--- src/rtl/sq_hit_report_pkg.sv ---
// Shared game constants: counter widths, FSM encoding and register field layout
// for the tile/foot hit report block.
package sq_hit_report_pkg;

    localparam int CNT_W       = 12;
    localparam int FRAME_CNT_W = 6;
    localparam int RES_FLD_W   = 12;

    localparam int PRD_VALID_BIT   = 31;
    localparam int PRD_OVERRUN_BIT = 30;
    localparam int PRD_FRAME_LSB   = 24;
    localparam int PRD_RES_R_LSB   = 12;
    localparam int PRD_RES_L_LSB   = 0;

    typedef enum logic {
        WAIT_FRAME = 1'b0,
        COUNT      = 1'b1
    } state_t;

endpackage

--- src/rtl/sq_hit_report_sat_counter.sv ---
// Saturating up-counter; clr reloads to inc (0 or 1) so the clearing cycle still counts.
// Latency: q updates one clk after inc/clr.
// Backpressure: none, counts every qualifying cycle and sticks at all-ones.
module sat_counter #(
    parameter int W = 12
) (
    input  logic         clk,
    input  logic         res,
    input  logic         clr,
    input  logic         inc,
    output logic [W-1:0] q
);

    always_ff @(posedge clk) begin
        if (res) begin
            q <= '0;
        end else if (clr) begin
            q <= W'(inc);
        end else if (inc && (q != '1)) begin
            q <= q + W'(1);
        end
    end

endmodule

--- src/rtl/sq_hit_report.sv ---
// Counts per-frame overlap of each foot sprite with the white tile, snapshots on animate.
// Latency: snapshot visible one clk after animate; prdata is combinational on the read strobe.
// Backpressure: none; an unread result overwritten by the next snapshot raises overrun.
module sq_hit_report #(
    parameter int CNT_W = sq_hit_report_pkg::CNT_W
) (
    input  logic        clk,
    input  logic        res,
    input  logic        animate,
    input  logic        sq,
    input  logic        foot_l_px,
    input  logic        foot_r_px,
    input  logic        read_en,
    input  logic        right_addr,
    output logic [31:0] prdata,
    output logic        irq
);

    import sq_hit_report_pkg::*;

    state_t                 state_q;
    state_t                 state_d;
    logic                   counting;
    logic                   snap;
    logic                   rd;
    logic                   hit_l;
    logic                   hit_r;
    logic [CNT_W-1:0]       acc_l;
    logic [CNT_W-1:0]       acc_r;
    logic [CNT_W-1:0]       res_l;
    logic [CNT_W-1:0]       res_r;
    logic [FRAME_CNT_W-1:0] frame_cnt;
    logic                   valid;
    logic                   overrun;

    assign rd    = read_en & right_addr;
    assign hit_l = sq & foot_l_px;
    assign hit_r = sq & foot_r_px;

    always_ff @(posedge clk) begin
        if (res) begin
            state_q <= WAIT_FRAME;
        end else begin
            state_q <= state_d;
        end
    end

    // The arming animate only leaves WAIT_FRAME; it never snapshots.
    always_comb begin
        state_d  = state_q;
        counting = 1'b0;
        snap     = 1'b0;
        case (state_q)
            WAIT_FRAME: begin
                if (animate) begin
                    state_d = COUNT;
                end
            end
            COUNT: begin
                counting = 1'b1;
                snap     = animate;
            end
            default: begin
                state_d = WAIT_FRAME;
            end
        endcase
    end

    sat_counter #(.W(CNT_W)) u_cnt_l (
        .clk (clk),
        .res (res),
        .clr (snap),
        .inc (counting & hit_l),
        .q   (acc_l)
    );

    sat_counter #(.W(CNT_W)) u_cnt_r (
        .clk (clk),
        .res (res),
        .clr (snap),
        .inc (counting & hit_r),
        .q   (acc_r)
    );

    // A read coinciding with a snapshot consumes the old result, so no overrun.
    always_ff @(posedge clk) begin
        if (res) begin
            res_l     <= '0;
            res_r     <= '0;
            frame_cnt <= '0;
            valid     <= 1'b0;
            overrun   <= 1'b0;
        end else if (snap) begin
            res_l     <= acc_l;
            res_r     <= acc_r;
            frame_cnt <= frame_cnt + FRAME_CNT_W'(1);
            valid     <= 1'b1;
            overrun   <= valid & ~rd;
        end else if (rd) begin
            valid     <= 1'b0;
            overrun   <= 1'b0;
        end
    end

    always_comb begin
        prdata = '0;
        if (rd) begin
            prdata[PRD_VALID_BIT]                   = valid;
            prdata[PRD_OVERRUN_BIT]                 = overrun;
            prdata[PRD_FRAME_LSB +: FRAME_CNT_W]    = frame_cnt;
            prdata[PRD_RES_R_LSB +: RES_FLD_W]      = RES_FLD_W'(res_r);
            prdata[PRD_RES_L_LSB +: RES_FLD_W]      = RES_FLD_W'(res_l);
        end
    end

    assign irq = valid;

endmodule

--- config.mk ---
export PLATFORM = asap7
export DESIGN_NAME = sq_hit_report
export DESIGN_NICKNAME = d
export VERILOG_FILES = /design/src/rtl/sq_hit_report_pkg.sv /design/src/rtl/sq_hit_report_sat_counter.sv /design/src/rtl/sq_hit_report.sv
export SDC_FILE = /design/constraint.sdc
export NUM_CORES = 1
export LEC_CHECK = 0
export ABC_AREA = 1
export BUFFER_PORTS_ARGS = -buffer_cell BUFx2_ASAP7_75t_R
export CORE_MARGIN = 0.5
export CORE_UTILIZATION = 41
export CORNER = BC
export DETAILED_ROUTE_END_ITERATION = 8
export PLACE_DENSITY = 0.67
export SYNTH_ARGS = -nofsm -noshare
export SYNTH_HDL_FRONTEND = slang
export SYNTH_HIERARCHICAL = 1
export SYNTH_MINIMUM_KEEP_SIZE = 0
export SYNTH_SLANG_ARGS = --single-unit
--- constraint.sdc ---
# times in ps, capacitances in fF
create_clock -name clk -period 150 [get_ports clk]
set_input_delay 30 -clock clk [delete_from_list [all_inputs] [get_ports clk]]
set_output_delay 30 -clock clk [all_outputs]
set_load 3 [all_outputs]
==> results of run 1 <==
## final timing paths
check          startpoint      endpoint  depth (start not counted)
max          u_cnt_r/q[3]  u_cnt_r/q[5]                          7
min                   res  u_cnt_r/q[0]                          3
max reg2reg  u_cnt_r/q[3]  u_cnt_r/q[5]                          7
min reg2reg  u_cnt_r/q[7]  u_cnt_r/q[7]                          3
## per-stage QoR
step	hold slack (ps)	std cells
floorplan	34.8	336
global placement	47.7	494
detailed placement	48.5	494
CTS	1.78	540
global route	6.24	554
finish	8.86	554
## logic make-up after synthesis
kind of cell	synth area share, %
compound gates	19.6
xor+xnor	1.47
simple gates	33.3
flops	38.1
buf+inv	7.49
## cell type report
type	count	area [µm²]	share of cell area [%]
multi-input combinational	223	24.0	39.9
sequential	57	16.6	27.7
timing repair buffer	139	13.0	21.6
tap	76	2.22	3.68
clock buffer	15	2.19	3.64
inverter	43	2.01	3.35
clock inverter	1	0.0729	0.121
## cells in the final DEF, fill, tap and decap left out, types with 2 or more instances in the layout
| master | instances |
|---|---|
| AO21x2 | 6 |
| BUFx2 | 18 |
| AOI21x1 | 24 |
| XOR2x2 | 4 |
| BUFx6f | 13 |
| NAND3x1 | 2 |
| NOR2x2 | 16 |
| OA21x2 | 5 |
| NAND3x2 | 3 |
| AO21x1 | 9 |
| BUFx12 | 2 |
| OR2x2 | 4 |
| AND3x4 | 2 |
| BUFx3 | 116 |
| AND3x1 | 3 |
| OA211x2 | 26 |
| INVx1 | 38 |
| BUFx24 | 2 |
| NOR2x1 | 61 |
| INVx2 | 2 |
| NAND2x1 | 36 |
| OAI21x1 | 7 |
| DFFHQNx1 | 56 |
| BUFx4f | 2 |
| INVx3 | 3 |
| AND2x2 | 7 |
| NAND2x2 | 7 |
## routing by layer
metal	share of wire (%)	wire length, µm	vias up
M7	0	0	-
M6	0	0	0
M5	2.9	21	0
M4	5.4	40	39
M3	50	368	105
M2	42	306	1663
M1	-	-	1339
## synth_stat cells (2+ instances only)
library cell	number	area [µm²]
OA21x2	5	0.510
INVx1	40	1.75
NAND3x1	2	0.321
OAI21x1	7	0.816
INVx2	2	0.117
OR2x2	4	0.350
NAND2x1	37	3.24
OA211x2	26	3.03
BUFx6f	5	0.729
NOR2x1	61	5.34
AO21x2	6	0.612
NAND3x2	3	0.875
AO21x1	9	0.787
DFFHQNx1	57	16.6
NAND2x2	6	0.875
AOI21x1	24	2.80
XOR2x2	4	0.642
NOR2x2	16	2.33
BUFx2	8	0.583
AND2x2	7	0.612
AND3x1	5	0.437
## worst max-delay path: stages, from the launching register on
cell and delay (ps):
DFFHQNx1 43, NOR2x1 17, NAND2x2 12, NOR2x2 14, AOI21x1 14, BUFx3 22, AO21x2 21, NOR2x2 6
## flip-flops by register name, summed over array words and instances (netlist names)
signal	flops
res_l	12
u_cnt_r/q	12
res_r	12
frame_cnt	6
overrun	1
irq	1
state_q	1
u_cnt_l/q	12
## where the power goes
part | switching [mW] | leakage (nW) | total, mW | internal [mW]
clock | 0.224 | 1.94 | 0.597 | 0.373
combinational | 0.0907 | 32.9 | 0.193 | 0.102
sequential | 0.0150 | 9.38 | 0.609 | 0.594
## what timing repair did
item,in CTS,in global routing
gates resized for setup,6,35
hold endpoints to repair,0,1
hold buffers,0,1
setup buffers,30,11
setup endpoints to repair,52,70
pin swaps,11,47
cloned,0,2
==> metrics.cfg, run 1 <==
[drt]
vias = 3146
drt_first_iter_violations = 57
vias_per_cell = 5.68
final_antenna_net_count = 0
drc_errors = 0
drt-total-wl_um = 736
dr.pass1.iters = 2
routedWlPerCell_um = 1.33

[synth]
yosysWarnings = 34
synthArstFlopShare_pct = 0
postSynthAreaPerCell_um2 = 0.130
postSynthNetCount = 344
synth_seq_cells = 57
netlist_instances = 336
synth_ff_type = DFFHQNx1
syn_area_um2 = 43.6
ys_types = 23
yosysSeqAreaShare_pct = 38.1

[timing]
finalSetupViolCount = 23
slew_violations = 0
fin_setup_tns_ps = -107
layout_min_cycle_time_ps = 157
finClkSkew_ps = 3.40
final_hold_viol_count = 0
post-route-period-util_pct = 105
worstMarginPinSlew_ps = 46.3
rsz0062_at_grt = yes
fin_ws_ps = -7.41
slew_headroom_pct = 85.5
fmax_mhz = 6350

[global_routing]
grt_max_degree = 24
grt.m3_usage_pct = 14.3
grt_pass1_wl_um = 1230
gr-total-overflow = 0
grt_pass1_vias = 2947
top_usage_layer = M2
grt_use_m4_pct = 2.44
use_m2_pct = 18.1
grt_util_all_layers_pct = 7.58

[clock_tree]
htree_levels = 3
root_buffer = BUFx2
clk_pin_slew_ps = 23
insertion_delay_ps = 45
cts.sinks = 57
cts_tree = built
cts_buffer_depth = 2
cts-buffers-inserted = 9

[status]
violations = negative setup slack
status = finished with violations

[floorplan]
die_h_um = 11.3
core_um2 = 105
dieArea_um2 = 128
num_io_pins = 41
rows = 38
initial_core_util_pct = 41.4
die_w_um = 11.3

[setup_path]
rrSetupSlack_ps = -7
cp.arrival_ps = 195
crit_fanout = 6
cp-start-kind = register
worstPathRequired_ps = 188
critPathKind = reg2reg
cp-end-kind = register

[placed_design]
gp_congestion = 0.548
port-buffer-count = 40
dp_worst_setup_slack_ps = -8.89
dp_hpwl_um = 538
place_area_um2 = 53.2

[worst_hold_path]
min_path_type = in2reg

[layout]
syn2layout_area_growth_pct = 37.9
diodes = 0
design_area_um2 = 60.1
fin_util_pct = 57.1
drive_gt1_share_pct = 50.6
finalNetCount = 481
fillCellCount = 544

[pwr]
p_leak_nw = 44.2
powerDensity_nw_per_um2 = 23300
total_power_mw = 1.40
vdd_drop_max_v = 0.0116

[flow_run]
cap_violations = 0

Power figures use the tool's default switching activity.
==> inputs of run 2 (changes only) <==
- CORE_ASPECT_RATIO: not set -> 2
- CORE_UTILIZATION: 41 -> 53
- PLACE_DENSITY: 0.67 -> 0.81
==> run 2 against run 1 <==
The run still ends with negative setup slack unresolved. Worst setup slack worse by 0.29 ps. Register-to-register slack barely moved. Utilization is 17 points higher. Clock power shrank 10%. Largest cell class unchanged. Largest power group unchanged.
==> metrics.cfg, run 2 (synthesized netlist as in run 1, its figures left out) <==
[pwr]
pwr-share-clk_pct = 40.0
p_leak_nw = 42.6
p_sw_share_pct = 23.9
power.internal_mw = 1.02
power_frac_comb_pct = 14.2
power_frac_seq_pct = 45.9
powerDensity_nw_per_um2 = 22400
p_switching_uw = 320
vdd_drop_max_v = 0.00577

[placed_design]
gp_congestion = 0.508
dp_hpwl_um = 598
place_area_um2 = 53.7
port-buffer-count = 40

[timing]
finClkSkew_ps = 2.88
finalSetupViolCount = 19
layout_min_cycle_time_ps = 158
slew_headroom_pct = 84.7
final_hold_viol_count = 0
fin_ws_ps = -7.69
post-route-period-util_pct = 105
fin_worst_hold_slack_ps = 9.01
rsz0062_at_grt = yes
worstMarginPinSlew_ps = 48.8
fmax_mhz = 6340
slew_violations = 0

[layout]
design_area_um2 = 59.7
diodes = 0
syn2layout_area_growth_pct = 36.9
mostFrequentLayoutCells = BUFx3, NOR2x1, DFFHQNx1, INVx1, NAND2x1
final_common_cell = BUFx3
finalNetCount = 470
drive_gt1_share_pct = 51.0

[setup_path]
critical_path.slowest_cell = DFFHQNx1
cpPeakStageDelay_ps = 45
cp-end-kind = register
crit_fanout = 10
critPathKind = reg2reg
worstPathRequired_ps = 188
cp.arrival_ps = 195
crit_path_frequent_cell = NOR2x2
cp-start-kind = register
crit_chain = NOR2x2 -> NAND2x2 -> NOR2x2 -> AOI21x1 -> BUFx6f -> AO21x2 -> NOR2x2
ff2ff_path_depth = 7

[clock_tree]
insertion_delay_ps = 46
postCtsHoldBufs = 0
cts-buffers-inserted = 9
cts_buffer_depth = 2
root_buffer = BUFx4
cts_tree = built
clk_pin_slew_ps = 15
cts.sinks = 57
htree_levels = 3

[global_routing]
grt_pass1_vias = 3048
grt_pass1_wl_um = 1260
grt_util_all_layers_pct = 9.82
grt_max_degree = 17
gr-total-overflow = 0

[flow_run]
cap_violations = 0

[floorplan]
core_um2 = 80.9
rows = 47
die_w_um = 7.41
dieArea_um2 = 103
num_io_pins = 41
initial_core_util_pct = 53.9
die_h_um = 13.8

[drt]
vias_per_cell = 5.52
routedWlPerCell_um = 1.44
routed-wl-m4_um = 38
wl_m2_um = 265
wl_m3_um = 479
drt-total-wl_um = 810
drt_first_iter_violations = 37
final_antenna_net_count = 0
dr.pass1.iters = 2
vias = 3094
drc_errors = 0

[status]
violations = negative setup slack
status = finished with violations

[worst_hold_path]
worstHoldPathCells = 2
min_path_type = in2reg

-- run 2: cell types whose count changed in the layout (fill, tap and decap cells not counted), sizes merged --
| cell | previous run | this run |
|---|---|---|
| BUF | 154 | 143 |
| INV | 44 | 43 |
| NAND2 | 43 | 44 |
-- run 2: area by class of cell --
class,instances,area [µm²]
inverter,43,2.07
sequential,57,16.7
fill,388,21.1
timing repair buffer,127,11.9
multi-input combinational,224,24.3
clock buffer,16,2.00
tap,94,2.74
-- run 2: worst paths after layout --
| check | to | slack, ps | start |
|---|---|---|---|
| worst max-delay path | u_cnt_l/q[3] | -8 | u_cnt_l/q[1] |
| worst min-delay path | state_q | 9 | animate |
| worst max register to register | u_cnt_l/q[3] | -8 | u_cnt_l/q[1] |
| worst min register to register | u_cnt_r/q[10] | 49 | u_cnt_r/q[10] |
-- run 2: critical path: cells and delay by family, from the launching register on --
kind                   cells  cell delay, ps
AOI/OAI and AO/OA          2              37
buffers and inverters      1              20
DFF                        1              45
and+or+nand+nor            4              44
-- run 2: stage by stage --
step | std cells | util (%) | setup slack, ps | setup TNS, ps | power (mW)
3_3_place_gp | 512 | 66.5 | -9.17 | -175 | 0.790
6_report | 561 | 73.9 | -7.69 | -58.6 | 1.34
4_1_cts | 540 | 70.6 | -9.72 | -74.0 | 1.32
3_5_place_dp | 512 | 66.5 | -11.6 | -272 | 0.792
2_1_floorplan | 336 | - | -14.3 | -208 | 0.752
5_1_grt | 561 | 73.9 | -11.3 | -185 | 1.37
-- run 2: power by group through the flow --
stage	registers, mW	logic, mW	clock network, mW
3_5_place_dp	0.636	0.156	0
2_1_floorplan	0.635	0.117	0
6_report	0.614	0.190	0.535
5_1_grt	0.615	0.196	0.555
3_3_place_gp	0.635	0.155	0
4_1_cts	0.616	0.165	0.537
-- run 2: layer usage --
layer | track usage [%] | vias to the layer above | share of wire [%]
M5 | 4.42 | 0 | 3.3
M3 | 23.4 | 101 | 59
M1 | - | 1318 | -
M4 | 2.71 | 32 | 4.7
M2 | 16.5 | 1643 | 33
M7 | 0 | - | 0
M6 | 0 | 0 | 0
-- run 2: what timing repair did --
action,CTS,global route
setup buffers,11,20
cloned,1,2
pin swaps,17,27
setup endpoints to repair,40,78
resized for setup,8,32
==> inputs of run 3 (changes only) <==
- ABC_AREA: 1 -> not set
- CORE_UTILIZATION: 53 -> 52
- PLACE_DENSITY: 0.81 -> 0.8
==> run 3 against run 2 <==
The flow still finishes with violations (negative setup slack). Wire length increased by 0.74%. Clock skew down 0.40 ps. Design area fell by 5.9%. Combinational power down 15%. Largest power group unchanged. Highest routed layer unchanged. Final cell count fell by 4.8%.
==> metrics.cfg, run 3 <==
[layout]
syn2layout_area_growth_pct = 38.9
instances_no_fill = 534
multiInputGateArea_um2 = 21.4
mostFrequentLayoutCells = BUFx3, DFFHQNx1, NAND2x1, NOR2x1, OA211x2
finalNetCount = 445
final_common_cell = BUFx3
fillCellCount = 354
fin_util_pct = 73.5
drive_gt1_share_pct = 48.9
diodes = 0
final-seq-area_um2 = 16.6
design_area_um2 = 56.2

[drt]
routedWlPerCell_um = 1.53
final_antenna_net_count = 0
drt-total-wl_um = 816
vias = 3243
drt_first_iter_violations = 52
vias_per_cell = 6.07
drc_errors = 0
dr.pass1.iters = 4

[synth]
synthArstFlopShare_pct = 0
yosysMostFrequentCell = DFFHQNx1
synth_seq_cells = 57
postSynthNetCount = 324
postSynthAreaPerCell_um2 = 0.128
yosys-top-cells-area = DFFHQNx1, OA211x2, NAND2x1
synthTopCellsByCount = DFFHQNx1, NAND2x1, NOR2x1
synth_top_area_share_pct = 41.1
yosysSeqAreaShare_pct = 41.1
netlist_instances = 316
ys_types = 27
synth_ff_type = DFFHQNx1
synth.largest_area_cell = DFFHQNx1
yosysWarnings = 34
syn_area_um2 = 40.4

[setup_path]
cp-start-kind = register
worstPathRequired_ps = 187
cp-end-kind = register
rrSetupSlack_ps = -26
crit_fanout = 8
cp.arrival_ps = 213
critPathKind = reg2reg

[clock_tree]
insertion_delay_ps = 45
cts_buffer_depth = 2
cts_tree = built
cts.sinks = 57
root_buffer = BUFx4
htree_levels = 3
clk_pin_slew_ps = 15
cts-buffers-inserted = 9

[pwr]
powerDensity_nw_per_um2 = 22800
p_switching_uw = 296
power.internal_uw = 986
pwr-share-clk_pct = 39.7
p_leak_nw = 42.5
vdd_drop_max_v = 0.00666
power_frac_comb_pct = 12.6
power_frac_seq_pct = 47.7
p_sw_share_pct = 23.1

[global_routing]
grt_util_all_layers_pct = 9.96
grt_pass1_vias = 2848
gr-total-overflow = 0
grt_pass1_wl_um = 1220
grt_max_degree = 33

[floorplan]
die_w_um = 7.24
core_um2 = 76.5
initial_core_util_pct = 52.9
die_h_um = 13.5
dieArea_um2 = 97.5
num_io_pins = 41
rows = 46

[timing]
fmax_mhz = 5690
finClkSkew_ps = 2.48
worstMarginPinSlew_ps = 50.4
finalSetupViolCount = 52
layout_min_cycle_time_ps = 176
slew_violations = 0
final_hold_viol_count = 0
rsz0062_at_grt = yes
post-route-period-util_pct = 117
fin_ws_ps = -25.8
slew_headroom_pct = 84.2

[placed_design]
port-buffer-count = 40
dp_worst_setup_slack_ps = -30.1
gp_congestion = 0.522
dp.cells = 476
dp_hpwl_um = 535
place_area_um2 = 49.4

[status]
violations = negative setup slack
status = finished with violations

[worst_hold_path]
min_path_type = in2reg

[flow_run]
cap_violations = 0

## run 3: final cells by class
| class | instances | share of cell area (%) |
|---|---|---|
| inverters | 33 | 2.78 |
| clock buffers | 16 | 3.43 |
| well taps | 92 | 4.78 |
| repair buffers | 128 | 21.4 |
| flip-flops and latches | 57 | 29.6 |
| multi-input cells | 208 | 38.0 |
## run 3: kinds of logic after synthesis
kind of cell / Yosys count / synth area share (%)
AOI/OAI and AO/OA: 64 / 18.1
DFF: 57 / 41.1
buffers and inverters: 51 / 7.32
and+or+nand+nor: 144 / 33.5
## run 3: worst paths after layout
path                                    start            end  depth (start not counted)
worst max-delay path                  state_q   u_cnt_r/q[8]                          7
worst min-delay path                  animate        state_q                          2
worst max register to register        state_q   u_cnt_r/q[8]                          7
worst min register to register  u_cnt_l/q[11]  u_cnt_l/q[11]                          2
## run 3: metrics by stage
stage	hold WS (ps)	setup TNS (ps)	power [mW]
floorplan	24.7	-822	0.719
global placement	46.2	-414	0.750
detailed placement	46.5	-507	0.752
CTS	4.48	-373	1.25
global route	4.11	-769	1.31
finish	6.33	-537	1.28
## run 3: power by group through the flow
stage	Sequential [mW]	Combinational [mW]	Clock [mW]
finish	0.611	0.162	0.509
global route	0.612	0.168	0.530
CTS	0.613	0.125	0.511
detailed placement	0.632	0.120	0
global placement	0.632	0.118	0
floorplan	0.632	0.0875	0
## run 3: metal layers
layer | up-vias | part of all wire (%) | global-route usage (%) | wire length, µm
M3 | 165 | 54 | 19.7 | 444
M2 | 1743 | 35 | 21.9 | 289
M5 | 0 | 2.5 | 3.62 | 20
M7 | - | 0 | 0 | 0
M4 | 25 | 7.6 | 3.50 | 62
M6 | 0 | 0 | 0 | 0
M1 | 1310 | - | - | -
## run 3: worst max-delay path: stages (launching register included)
cell	delay [ps]
DFFHQNx1	41
INVx2	12
AND3x4	22
INVx3	6
OR4x2	38
BUFx6f	19
OAI21x1	8
OA211x2	20
## run 3: timing repair
action | 4_1_cts | 5_1_grt
pin swaps | 9 | 14
hold buffers | 1 | 0
endpoints found under the setup margin | 32 | 83
setup buffers | 10 | 27
gates resized for setup | 10 | 29
gates cloned | 2 | 3
hold endpoints to repair | 1 | 0
